[config.mk]
export PLATFORM = ihp-sg13g2
export DESIGN_NAME = mux_ser_sequencer
export DESIGN_NICKNAME = d
export VERILOG_FILES = /design/src/rtl/mux_ser_pkg.sv /design/src/rtl/mux_ser_bit_timer.sv /design/src/rtl/mux_ser_sequencer.sv
export SDC_FILE = /design/constraint.sdc
export NUM_CORES = 1
export LEC_CHECK = 0
export ABC_AREA = 1
export BUFFER_PORTS_ARGS = -buffer_cell sg13g2_buf_2
export CORE_AREA = 18 18 81 84
export CTS_CLUSTER_SIZE = 7
export DETAILED_ROUTE_END_ITERATION = 8
export DIE_AREA = 0 0 99 102
export PLACE_DENSITY = 0.51
export SYNTH_ARGS = -nofsm -noshare
export SYNTH_HDL_FRONTEND = slang
export SYNTH_SLANG_ARGS = --single-unit
[constraint.sdc]
create_clock -name clk -period 1.1 [get_ports clk]
set_input_delay 0.11 -clock clk [delete_from_list [all_inputs] [get_ports clk]]
set_output_delay 0.11 -clock clk [all_outputs]
set_load 0.02 [all_outputs]
[src/rtl/mux_ser_pkg.sv]
`default_nettype none
// ============================================================================
//  Module      : mux_ser_pkg
//  Description : Shared types and constants for the 8:1 mux serial sequencer.
//                Bit order is set at compile time by MUX_SER_MSB_FIRST_EN:
//                  undefined -> select runs 0..7 (LSB first)
//                  defined   -> select runs 7..0 (MSB first)
//  Revision    : 1.0  initial release
// ============================================================================
package mux_ser_pkg;

    localparam int WORD_W = 8;
    localparam int SEL_W  = 3;

    typedef enum logic [0:0] {
        ST_IDLE  = 1'b0,
        ST_SHIFT = 1'b1
    } state_t;

`ifdef MUX_SER_MSB_FIRST_EN
    localparam logic [SEL_W-1:0] FIRST_SEL = 3'd7;
    localparam logic [SEL_W-1:0] LAST_SEL  = 3'd0;

    function automatic logic [SEL_W-1:0] next_sel(input logic [SEL_W-1:0] sel);
        return sel - 3'd1;
    endfunction
`else
    localparam logic [SEL_W-1:0] FIRST_SEL = 3'd0;
    localparam logic [SEL_W-1:0] LAST_SEL  = 3'd7;

    function automatic logic [SEL_W-1:0] next_sel(input logic [SEL_W-1:0] sel);
        return sel + 3'd1;
    endfunction
`endif

endpackage : mux_ser_pkg
`default_nettype wire

[src/rtl/mux_ser_bit_timer.sv]
`default_nettype none
// ============================================================================
//  Module      : mux_ser_bit_timer
//  Description : Per-bit hold counter. Counts 0..BIT_CYCLES-1 while enabled,
//                wrapping to 0 after the terminal count; clear forces 0.
//  Ports       : clk, rst   - clock, async active-high reset
//                en_i       - advance the counter this cycle
//                clr_i      - synchronous clear (wins over en_i)
//                tc_o       - counter is at BIT_CYCLES-1
//  Revision    : 1.0  initial release
// ============================================================================
module mux_ser_bit_timer #(
    parameter int BIT_CYCLES = 4
) (
    input  logic clk,
    input  logic rst,
    input  logic en_i,
    input  logic clr_i,
    output logic tc_o
);

    // At least one bit wide so BIT_CYCLES = 1 still yields a legal vector.
    localparam int               CNT_W    = (BIT_CYCLES > 1) ? $clog2(BIT_CYCLES) : 1;
    localparam logic [CNT_W-1:0] CNT_LAST = CNT_W'(BIT_CYCLES - 1);

    logic [CNT_W-1:0] cyc_cnt_q;
    logic [CNT_W-1:0] cyc_cnt_d;

    assign tc_o = (cyc_cnt_q == CNT_LAST);

    always_comb begin
        cyc_cnt_d = cyc_cnt_q;
        if (clr_i) begin
            cyc_cnt_d = '0;
        end else if (en_i) begin
            cyc_cnt_d = tc_o ? '0 : cyc_cnt_q + CNT_W'(1);
        end
    end

    always_ff @(posedge clk or posedge rst) begin
        if (rst) begin
            cyc_cnt_q <= '0;
        end else begin
            cyc_cnt_q <= cyc_cnt_d;
        end
    end

endmodule : mux_ser_bit_timer
`default_nettype wire

[src/rtl/mux_ser_sequencer.sv]
`default_nettype none
// ============================================================================
//  Module      : mux_ser_sequencer
//  Description : Accepts an 8-bit word over valid/ready, drives it onto the
//                data inputs of an external 8:1 mux and walks the mux select
//                through all eight positions, BIT_CYCLES clocks per bit, so
//                the mux output is a qualified serial bitstream.
//                Compile option: MUX_SER_MSB_FIRST_EN selects MSB-first order.
//  Ports       : clk, rst          - clock, async active-high reset
//                in_data_i/valid_i - input word handshake; in_ready_o out
//                mux_d_o, mux_s_o  - registered mux data / select
//                bit_valid_o       - mux output carries a frame bit
//                bit_first_o/last_o- first / last bit of the frame
//                bit_ready_i       - downstream ready; low stalls the block
//  Revision    : 1.0  initial release
// ============================================================================
module mux_ser_sequencer
    import mux_ser_pkg::*;
#(
    parameter int BIT_CYCLES = 4
) (
    input  logic              clk,
    input  logic              rst,
    input  logic [WORD_W-1:0] in_data_i,
    input  logic              in_valid_i,
    output logic              in_ready_o,
    output logic [WORD_W-1:0] mux_d_o,
    output logic [SEL_W-1:0]  mux_s_o,
    output logic              bit_valid_o,
    output logic              bit_first_o,
    output logic              bit_last_o,
    input  logic              bit_ready_i
);

    state_t            state_q, state_d;
    logic [WORD_W-1:0] mux_d_q, mux_d_d;
    logic [SEL_W-1:0]  mux_s_q, mux_s_d;

    logic w_tc;
    logic w_shift;
    logic w_bit_end;
    logic w_term;
    logic w_accept;

    assign w_shift   = (state_q == ST_SHIFT);
    assign w_bit_end = w_shift & bit_ready_i & w_tc;
    // Terminal cycle: last clock of the last bit, consumed downstream.
    assign w_term    = w_bit_end & (mux_s_q == LAST_SEL);

    // Ready in IDLE, and on the terminal cycle so frames can chain gap-free.
    assign in_ready_o = ~rst & ((state_q == ST_IDLE) | w_term);
    assign w_accept   = in_valid_i & in_ready_o;

    mux_ser_bit_timer #(
        .BIT_CYCLES (BIT_CYCLES)
    ) u_bit_timer (
        .clk   (clk),
        .rst   (rst),
        .en_i  (w_shift & bit_ready_i),
        .clr_i (w_accept),
        .tc_o  (w_tc)
    );

    always_comb begin
        state_d = state_q;
        mux_d_d = mux_d_q;
        mux_s_d = mux_s_q;
        unique case (state_q)
            ST_IDLE: begin
                if (w_accept) begin
                    mux_d_d = in_data_i;
                    mux_s_d = FIRST_SEL;
                    state_d = ST_SHIFT;
                end
            end
            ST_SHIFT: begin
                if (w_term) begin
                    if (w_accept) begin
                        mux_d_d = in_data_i;
                        mux_s_d = FIRST_SEL;
                    end else begin
                        state_d = ST_IDLE;
                    end
                end else if (w_bit_end) begin
                    mux_s_d = next_sel(mux_s_q);
                end
            end
            default: state_d = ST_IDLE;
        endcase
    end

    always_ff @(posedge clk or posedge rst) begin
        if (rst) begin
            state_q <= ST_IDLE;
            mux_d_q <= '0;
            mux_s_q <= '0;
        end else begin
            state_q <= state_d;
            mux_d_q <= mux_d_d;
            mux_s_q <= mux_s_d;
        end
    end

    assign mux_d_o     = mux_d_q;
    assign mux_s_o     = mux_s_q;
    assign bit_valid_o = w_shift;
    assign bit_first_o = w_shift & (mux_s_q == FIRST_SEL);
    assign bit_last_o  = w_shift & (mux_s_q == LAST_SEL);

endmodule : mux_ser_sequencer
`default_nettype wire

==> flow_summary.ini, run 1 <==
[drt]
avgRoutedWirePerCell_um = 22.0
drtPass1Iterations = 4
ant_nets = 0
vias = 546
drc = 0
drt-total-wl_mm = 2.31
drt-initial-drc-count = 21
vias_per_cell = 5.20

[timing]
setup_tns_ns = 0
post-route-period-util_pct = 92.4
rsz0062_at_grt = no
drv_fanout = 0
setup-violations-final = 0
max_freq_ghz = 0.984
drv_slew = 0
finClkSkew_ns = 0.00416
final.setup.worst_slack_ns = 0.0834
fin_crit_ns = 1.02
hold_violations = 0
slew_headroom_pct = 91.3
worst_pin_slew_ns = 0.217

[clock_network]
cts_buffers = 3
max-clock-path-buffers = 2
h-tree-depth = 1
ctsHoldBuffers = 0
insertion_delay_ns = 0.17
clkTransAtPathRegs_ns = 0.08
cts_root_buf = buf_2
clock_sinks = 14
cts_tree = done

[hold_path]
holdPathEnd = mux_d_o[3]
min-delay-start = in_data_i[3]
min_path_type = in2reg
min_path_cells = 2

[placement]
detailed_place_hpwl_mm = 1.90
gp_congestion = 0.478
post-place-ws_ns = 0.101
port_buffers = 26

[critical_path]
cp_cell_sequence = nand2_2 -> nor2b_2 -> nand2_1 -> nand2_2 -> nand3_1 -> buf_2 -> buf_8 -> mux2_1
r2r_cells = 8
crit_top_cell = nand2_2
start_kind = register
reg2reg_setup_slack_ns = 0.08
cp.required_ns = 1.16
r2r_end = mux_d_o[7]
worst-setup-path-type = reg2reg
crit_arrival_ns = 1.07
reg2reg_from = mux_s_o[0]
cp_max_fo = 8
slowest_stage = dfrbpq_1
worst_setup_path_end_kind = register
slowest_delay_ns = 0.21

[yosys]
synth_top_area_share_pct = 56.3
ys_seq_area_share_pct = 56.3
syn_nets = 80
ys_warn_count = 1
synth_area_leader_cell = dfrbpq_1
syn-instance-count = 68
synthTopCellsByArea = dfrbpq_1 56%, mux2_1 12%, nand2_1 6.6%
synth_area_per_cell_um2 = 17.9
synth.lib_cells_used.distinct = 17
syn-cell-area_um2 = 1220
synth_seq_cells = 14

[grt]
track_usage_pct = 3.40
first_global_vias = 611
antenna_found_initial = 0
grt_max_degree = 9
grt-ovfl-total = 0
grt_pass1_wl_mm = 3.74

[floorplan]
tap-cell-count = 0
die_area_um2 = 10100
start_util_pct = 30.4
design.core.area_um2 = 4010
die_x_um = 99
num_rows = 17
pin_count = 27
die_h_um = 102

[layout]
final_util_pct = 38.7
post_route_cells_drive_above_1_share_pct = 33.3
areaGrowthSynthToFinish_pct = 27.6
antenna_cells = 0
num-fill-cells = 263
layout.nets = 119

[pwr]
leakagePower_nw = 160
p_per_area_nw_per_um2 = 1280
peakVddDrop_mv = 4.08

[outcome]
status = finished, final reports clean

[job]
maxCapViolCount = 0
-- cells by family after synthesis --
logic type | share of synthesized area, %
flip-flops | 56.3
AND/OR/NAND/NOR | 20.9
XOR/XNOR | 1.19
AO/OA/AOI/OAI | 4.47
buffers and inverters | 5.22
multiplexers | 11.9
-- cell type report --
class                           count  area (um2)  share of cell area [%]
Timing Repair Buffer               35         319                    20.6
Sequential cell                    14         686                    44.2
Clock buffer                        3        27.2                    1.75
Multi-Input combinational cell     44         472                    30.4
Inverter                            9        49.0                    3.15
-- critical path: cells and delay by family, from the launching register on --
family	cells	cell delay (ns)
and+or+nand+nor	5	0.35
DFF	1	0.21
buffers and inverters	2	0.21
muxes	1	0.13
-- what timing repair did --
action | CTS | global route
gates resized for setup | 0 | 2
setup buffers | 0 | 1
setup endpoints to repair | 0 | 10
-- how the worst max path moves through the flow --
stage	endpoint	startpoint	cells past startpoint	slack, ns
2_1_floorplan	mux_d_o[0]	mux_s_o[0]	7	0.09
3_3_place_gp	mux_s_o[0]	bit_ready_i	10	0.14
3_5_place_dp	mux_d_o[7]	u_bit_timer.cyc_cnt_q[0]	7	0.10
4_1_cts	mux_d_o[7]	u_bit_timer.cyc_cnt_q[0]	7	0.07
5_1_grt	mux_d_o[6]	mux_s_o[0]	8	0.003
6_report	mux_d_o[7]	mux_s_o[0]	8	0.08
-- flip-flops by register name (all words and copies together) (netlist names) --
| name | cells |
|---|---|
| bit_valid_o | 1 |
| mux_d_o | 8 |
| mux_s_o | 3 |
| u_bit_timer.cyc_cnt_q | 2 |
-- synth_stat cells, drive strengths merged --
cell type,n
inv,9
nand2,13
a21oi,2
nor2b,2
nand3,3
and3,1
xnor2,1
nor4,1
a21o,2
mux2,8
a22oi,1
buf,1
nor3,4
dfrbpq,14
nor2,6
-- power by group --
group / internal (W) / total (W) / switching [W]
clock network: 0.0000549 / 0.000148 / 0.0000933
registers: 0.00101 / 0.00108 / 0.0000752
logic: 0.000355 / 0.000762 / 0.000407
total: 0.00142 / 0.00199 / 0.000575
-- layout by cell type (no fill, tap or decap) --
cell type  Yosys  layout
buf_2          0      30
dfrbpq_1      14      14
nand2_1       11      11
inv_1          9       9
mux2_1         8       8
buf_1          0       7
nor2_1         6       6
nor3_1         4       4
nand3_1        3       3
nor2b_2        1       2
nand2_2        2       2
a21oi_1        2       2
a21o_1         2       2
and3_1         1       1
nor4_1         1       1
a22oi_1        1       1
xnor2_1        1       1
buf_8          0       1
-- metrics by stage --
step                      instances  cell area (um2)  total power, W  hold slack (ns)
after global routing            105             1550         0.00212            0.108
final                           105             1550         0.00199            0.127
after floorplan                  68             1220         0.00156            0.241
after global placement          101             1500         0.00186            0.294
after CTS                       104             1530         0.00201            0.116
after detailed placement        101             1500         0.00186            0.297
-- per-layer routing --
metal / track usage, % / vias up / routed length, um / part of all wire, %
Metal1: - / 307 / - / -
Metal2: 8.18 / 236 / 1150 / 50
Metal3: 5.65 / 3 / 1120 / 49
Metal4: 0 / 0 / 32 / 1.4
Metal5: 0 / - / 0 / 0
Power figures use the tool's default switching activity.
==> inputs of run 2 (changes only) <==
- PLACE_DENSITY: 0.51 -> 0.53
- SYNTH_HIERARCHICAL: default -> 1
==> run 2 against run 1 <==
Register-to-register slack is essentially flat. Largest cell class unchanged. Critical path type unchanged. Non-clock buffer count is the same. Worst hold slack gained 0.0071 ns.
==> flow_summary.ini, run 2 <==
[timing]
drv_fanout = 0
max_freq_ghz = 0.995
slew_headroom_pct = 91.0
worst_pin_slew_ns = 0.225
rsz0062_at_grt = yes
setup_tns_ns = 0
finClkSkew_ns = 0.00651
fin_crit_ns = 1.01
drv_slew = 0
setup-violations-final = 0
post-route-period-util_pct = 91.4
hold_violations = 0

[drt]
drc = 0
vias = 567
drtPass1Iterations = 4
ant_nets = 0
drt-total-wl_mm = 2.49
drt-initial-drc-count = 27
avgRoutedWirePerCell_um = 22.7
vias_per_cell = 5.15

[clock_network]
clkTransAtPathRegs_ns = 0.08
cts_tree = done
h-tree-depth = 1
insertion_delay_ns = 0.17
clock_sinks = 14
ctsHoldBuffers = 0
cts_root_buf = buf_2
cts_buffers = 3
max-clock-path-buffers = 2

[hold_path]
min_path_cells = 2
holdPathEnd = mux_d_o[6]
min_path_type = in2reg
min-delay-start = in_data_i[6]

[yosys]
synth.lib_cells_used.distinct = 19
synth_seq_cells = 14
syn-instance-count = 73
synth_area_leader_cell = dfrbpq_1
syn-cell-area_um2 = 1280
yosysMostFrequentCell = dfrbpq_1
ys_seq_area_share_pct = 53.7
synth_top_flop_cell = dfrbpq_1
synth_commonest_cells = 14 x dfrbpq_1, 13 x nand2_1, 11 x inv_1, 8 x mux2_2
syn_nets = 85
synth_top_area_share_pct = 53.7
synthTopCellsByArea = dfrbpq_1 54%, mux2_2 13%, nand2_1 7.4%
ys_warn_count = 4
synth_area_per_cell_um2 = 17.5

[placement]
gp_congestion = 0.467
post_dp_cell_area_um2 = 1560
detailed_place_hpwl_mm = 2.02
port_buffers = 26

[floorplan]
start_util_pct = 31.9
die_area_um2 = 10100
die_x_um = 99
pin_count = 27
die_h_um = 102
design.core.area_um2 = 4010
num_rows = 17
tap-cell-count = 0

[grt]
grt-ovfl-total = 0
grt_max_degree = 9
track_usage_pct = 3.62
first_global_vias = 614
antenna_found_initial = 0
grt_pass1_wl_mm = 3.97

[critical_path]
slowest_stage = dfrbpq_2
cp.required_ns = 1.16
worst_setup_path_end_kind = register
start_kind = register
cp_max_fo = 8
r2r_cells = 7
crit_arrival_ns = 1.06
cp_cell_sequence = nand2_1 -> inv_1 -> nand2_2 -> nand2_2 -> nand4_1 -> buf_2 -> mux2_2
reg2reg_setup_slack_ns = 0.09
r2r_end = mux_d_o[7]
crit_top_cell = nand2_2
slowest_delay_ns = 0.22
worst-setup-path-type = reg2reg
reg2reg_from = u_bit_timer/cyc_cnt_q[0]

[layout]
final_common_cell = buf_2
final_cell_area_um2 = 1610
final_cell_mix = 31 x buf_2, 12 x dfrbpq_1, 11 x inv_1, 11 x nand2_1, 8 x mux2_2
layout.nets = 124
antenna_cells = 0
post_route_cells_drive_above_1_share_pct = 45.5
areaGrowthSynthToFinish_pct = 25.7
largest_reg_flops = 8

[outcome]
status = finished, final reports clean

[pwr]
peakVddDrop_mv = 5.20
p_per_area_nw_per_um2 = 1270
leakagePower_nw = 156

[job]
maxCapViolCount = 0
## run 2: changes by cell type after synthesis, moves of 3 or more
cell	previous run	this run
mux2_1	8	0
mux2_2	0	8
nor3_1	4	1
o21ai_1	0	3
## run 2: cell families (layout without fill, tap and decap cells)
group / after synthesis / count (layout) / share of synthesized area, %
AO/OA/AOI/OAI: 5 / 5 / 3.69
flip-flops: 14 / 14 / 53.7
AND/OR/NAND/NOR: 33 / 33 / 23.2
buffers and inverters: 12 / 49 / 5.82
multiplexers: 8 / 8 / 12.5
XOR/XNOR: 1 / 1 / 1.14
## run 2: worst max-delay path by stage
stage	from	to	slack, ns	cells past startpoint
floorplan	mux_s_o[1]	mux_s_o[1]	0.09	8
global placement	u_bit_timer/cyc_cnt_q[0]	mux_d_o[7]	0.08	7
detailed placement	u_bit_timer/cyc_cnt_q[0]	mux_d_o[1]	0.06	7
CTS	u_bit_timer/cyc_cnt_q[0]	mux_d_o[7]	0.03	7
global route	mux_s_o[0]	mux_d_o[7]	-0.03	5
finish	u_bit_timer/cyc_cnt_q[0]	mux_d_o[7]	0.09	7
## run 2: per-layer routing
metal	part of all wire, %	wire [um]	track usage [%]	vias up
Metal5	0	0	0	-
Metal2	54	1350	9.07	239
Metal4	1.5	37	0	0
Metal1	-	-	-	319
Metal3	45	1110	5.72	9
## run 2: critical path, delay by kind of cell, from the launching register on
kind | cells | cell delay (ns)
DFF | 1 | 0.22
buffers and inverters | 2 | 0.22
muxes | 1 | 0.16
and+or+nand+nor | 4 | 0.27
## run 2: per-stage QoR
step                utilization, %  std cells  total power, W  hold WS [ns]  setup WS, ns
floorplan                        -         73         0.00160         0.254        0.0853
global placement              38.9        106         0.00188         0.315        0.0788
detailed placement            38.9        106         0.00189         0.315        0.0577
CTS                           39.5        109         0.00203         0.127        0.0250
global route                  40.0        110         0.00217         0.112       -0.0265
finish                        40.0        110         0.00203         0.134        0.0946
## run 2: timing repair
action,CTS,global route
resized for setup,0,5
setup buffers,0,1
setup endpoints to repair,0,11
## run 2: layout make-up
cell class | count | area [um2]
clock buffer | 3 | 27.2
sequential | 14 | 689
inverter | 11 | 59.9
fill | 270 | 2400
timing repair buffer | 35 | 305
multi-input combinational | 47 | 524
## run 2: power by group
group	total, W	internal (W)	switching [W]
clock	0.000150	0.0000549	0.0000948
sequential	0.00109	0.00101	0.0000844
combinational	0.000788	0.000374	0.000415
total	0.00203	0.00144	0.000594
==> inputs of run 3 (changes only) <==
- CELL_PAD_IN_SITES_DETAIL_PLACEMENT: default -> 0
- CELL_PAD_IN_SITES_GLOBAL_PLACEMENT: default -> 1
- PLACE_DENSITY: 0.53 -> 0.66
- TNS_END_PERCENT: default -> 20
==> run 3 against run 2 <==
Via count is 4.2% higher. Global-route usage fell by 0.19 points. Critical path type unchanged. Final area up 1.5%. Largest cell class unchanged. Clock skew grew 0.0041 ns. Sequential cell count stayed put. Fmax rose by 0.78%.
==> flow_summary.ini, run 3 (synthesized netlist as in run 2, its figures left out) <==
[outcome]
status = finished, final reports clean

[drt]
drtPass1Iterations = 4
vias = 591
drt-initial-drc-count = 18
avgRoutedWirePerCell_um = 21.6
vias_per_cell = 5.23
drc = 0
drt-total-wl_mm = 2.44
ant_nets = 0

[layout]
post_route_cells_drive_above_1_share_pct = 45.1
largest_reg_flops = 8
areaGrowthSynthToFinish_pct = 27.6
layout.nets = 127
final_cell_mix = 32 x buf_2, 12 x dfrbpq_1, 11 x inv_1, 11 x nand2_1, 9 x buf_1
final_common_cell = buf_2
antenna_cells = 0
num-fill-cells = 260

[critical_path]
worst-setup-path-type = reg2reg
worst_setup_path_end_kind = register
cp_cell_sequence = nand2_1 -> inv_1 -> nand2_2 -> nand2_2 -> nand4_1 -> buf_2 -> nand2_2 -> nand3_1 -> nand2_1 -> nand2_1
cp_max_fo = 3
slowest_delay_ns = 0.21
cp.required_ns = 1.16
reg2reg_setup_slack_ns = 0.10
start_kind = register
slowest_stage = dfrbpq_2
r2r_cells = 10
crit_arrival_ns = 1.06

[pwr]
power.total_w = 0.00206
p_per_area_nw_per_um2 = 1270
peakVddDrop_mv = 5.05
leakagePower_nw = 157

[floorplan]
tap-cell-count = 0
pin_count = 27
design.core.area_um2 = 4010
start_util_pct = 31.9
die_area_um2 = 10100
die_x_um = 99
num_rows = 17
die_h_um = 102

[timing]
final.setup.worst_slack_ns = 0.102
max_freq_ghz = 1.00
setup-violations-final = 0
hold_violations = 0
post-route-period-util_pct = 90.7
finClkSkew_ns = 0.0106
drv_fanout = 0
fin_crit_ns = 0.998
hold_slack_ns = 0.132
worst_pin_slew_ns = 0.176
drv_slew = 0
slew_headroom_pct = 93.0

[grt]
grt-ovfl-total = 0
track_usage_pct = 3.43
grt_max_degree = 8
first_global_vias = 572
grt_pass1_wl_mm = 3.71
antenna_found_initial = 0

[job]
maxCapViolCount = 0

[clock_network]
ctsHoldBuffers = 0
clock_sinks = 14
cts_buffers = 3
cts_tree = done
max-clock-path-buffers = 2
insertion_delay_ns = 0.18
clkTransAtPathRegs_ns = 0.08
cts_root_buf = buf_2
h-tree-depth = 1

[placement]
detailed_place_hpwl_mm = 1.99
gp_congestion = 0.451
post-place-ws_ns = 0.00224
port_buffers = 26

[hold_path]
min_path_type = in2reg
min_path_cells = 2
[run 3: changes by cell type in the layout (fill, tap and decap cells not counted), sizes merged]
cell / before / now
buf: 38 / 41
[run 3: layout make-up]
type | instances | area (um2) | share of cell area, %
multi-input combinational | 47 | 524 | 32.2
inverter | 11 | 59.9 | 3.67
sequential | 14 | 689 | 42.3
clock buffer | 3 | 27.2 | 1.67
timing repair buffer | 38 | 328 | 20.2
[run 3: critical path: cells and delay by family (launching register included)]
kind | cells | cell delay [ns]
buffers and inverters | 2 | 0.18
flip-flops | 1 | 0.21
AND/OR/NAND/NOR | 8 | 0.49
[run 3: path summary, 6_finish.rpt]
kind	from	end
hold / removal	in_data_i[6]	mux_d_o[6]
hold reg to reg	mux_d_o[2]	mux_d_o[2]
min in group asynchronous	rst	u_bit_timer/cyc_cnt_q[1]
setup / recovery	u_bit_timer/cyc_cnt_q[1]	mux_s_o[1]
max in group asynchronous	rst	mux_s_o[0]
setup reg to reg	u_bit_timer/cyc_cnt_q[1]	mux_s_o[1]
[run 3: metrics by stage]
step | util, % | instances | instance area, um2 | TNS [ns]
global placement | 38.8 | 106 | 1560 | 0
global route | 40.6 | 113 | 1630 | -0.0196
detailed placement | 38.8 | 106 | 1560 | 0
CTS | 39.6 | 109 | 1590 | 0
finish | 40.6 | 113 | 1630 | 0
floorplan | - | 73 | 1280 | 0
[run 3: repair_timing]
item,CTS,global route
endpoints found under the hold margin,0,0
resized for setup,2,5
setup endpoints to repair,7,13
setup buffers,0,4
pin swaps,0,2
[run 3: report_power, final]
| part | switching [W] | internal, W |
|---|---|---|
| Clock | 0.0000974 | 0.0000550 |
| Sequential | 0.0000641 | 0.00101 |
| Combinational | 0.000443 | 0.000393 |
[run 3: per-layer routing]
layer	routed length (um)	track usage, %	vias up
Metal5	0	0	-
Metal3	1100	5.43	2
Metal2	1330	8.60	262
Metal4	2	0	0
Metal1	-	-	327
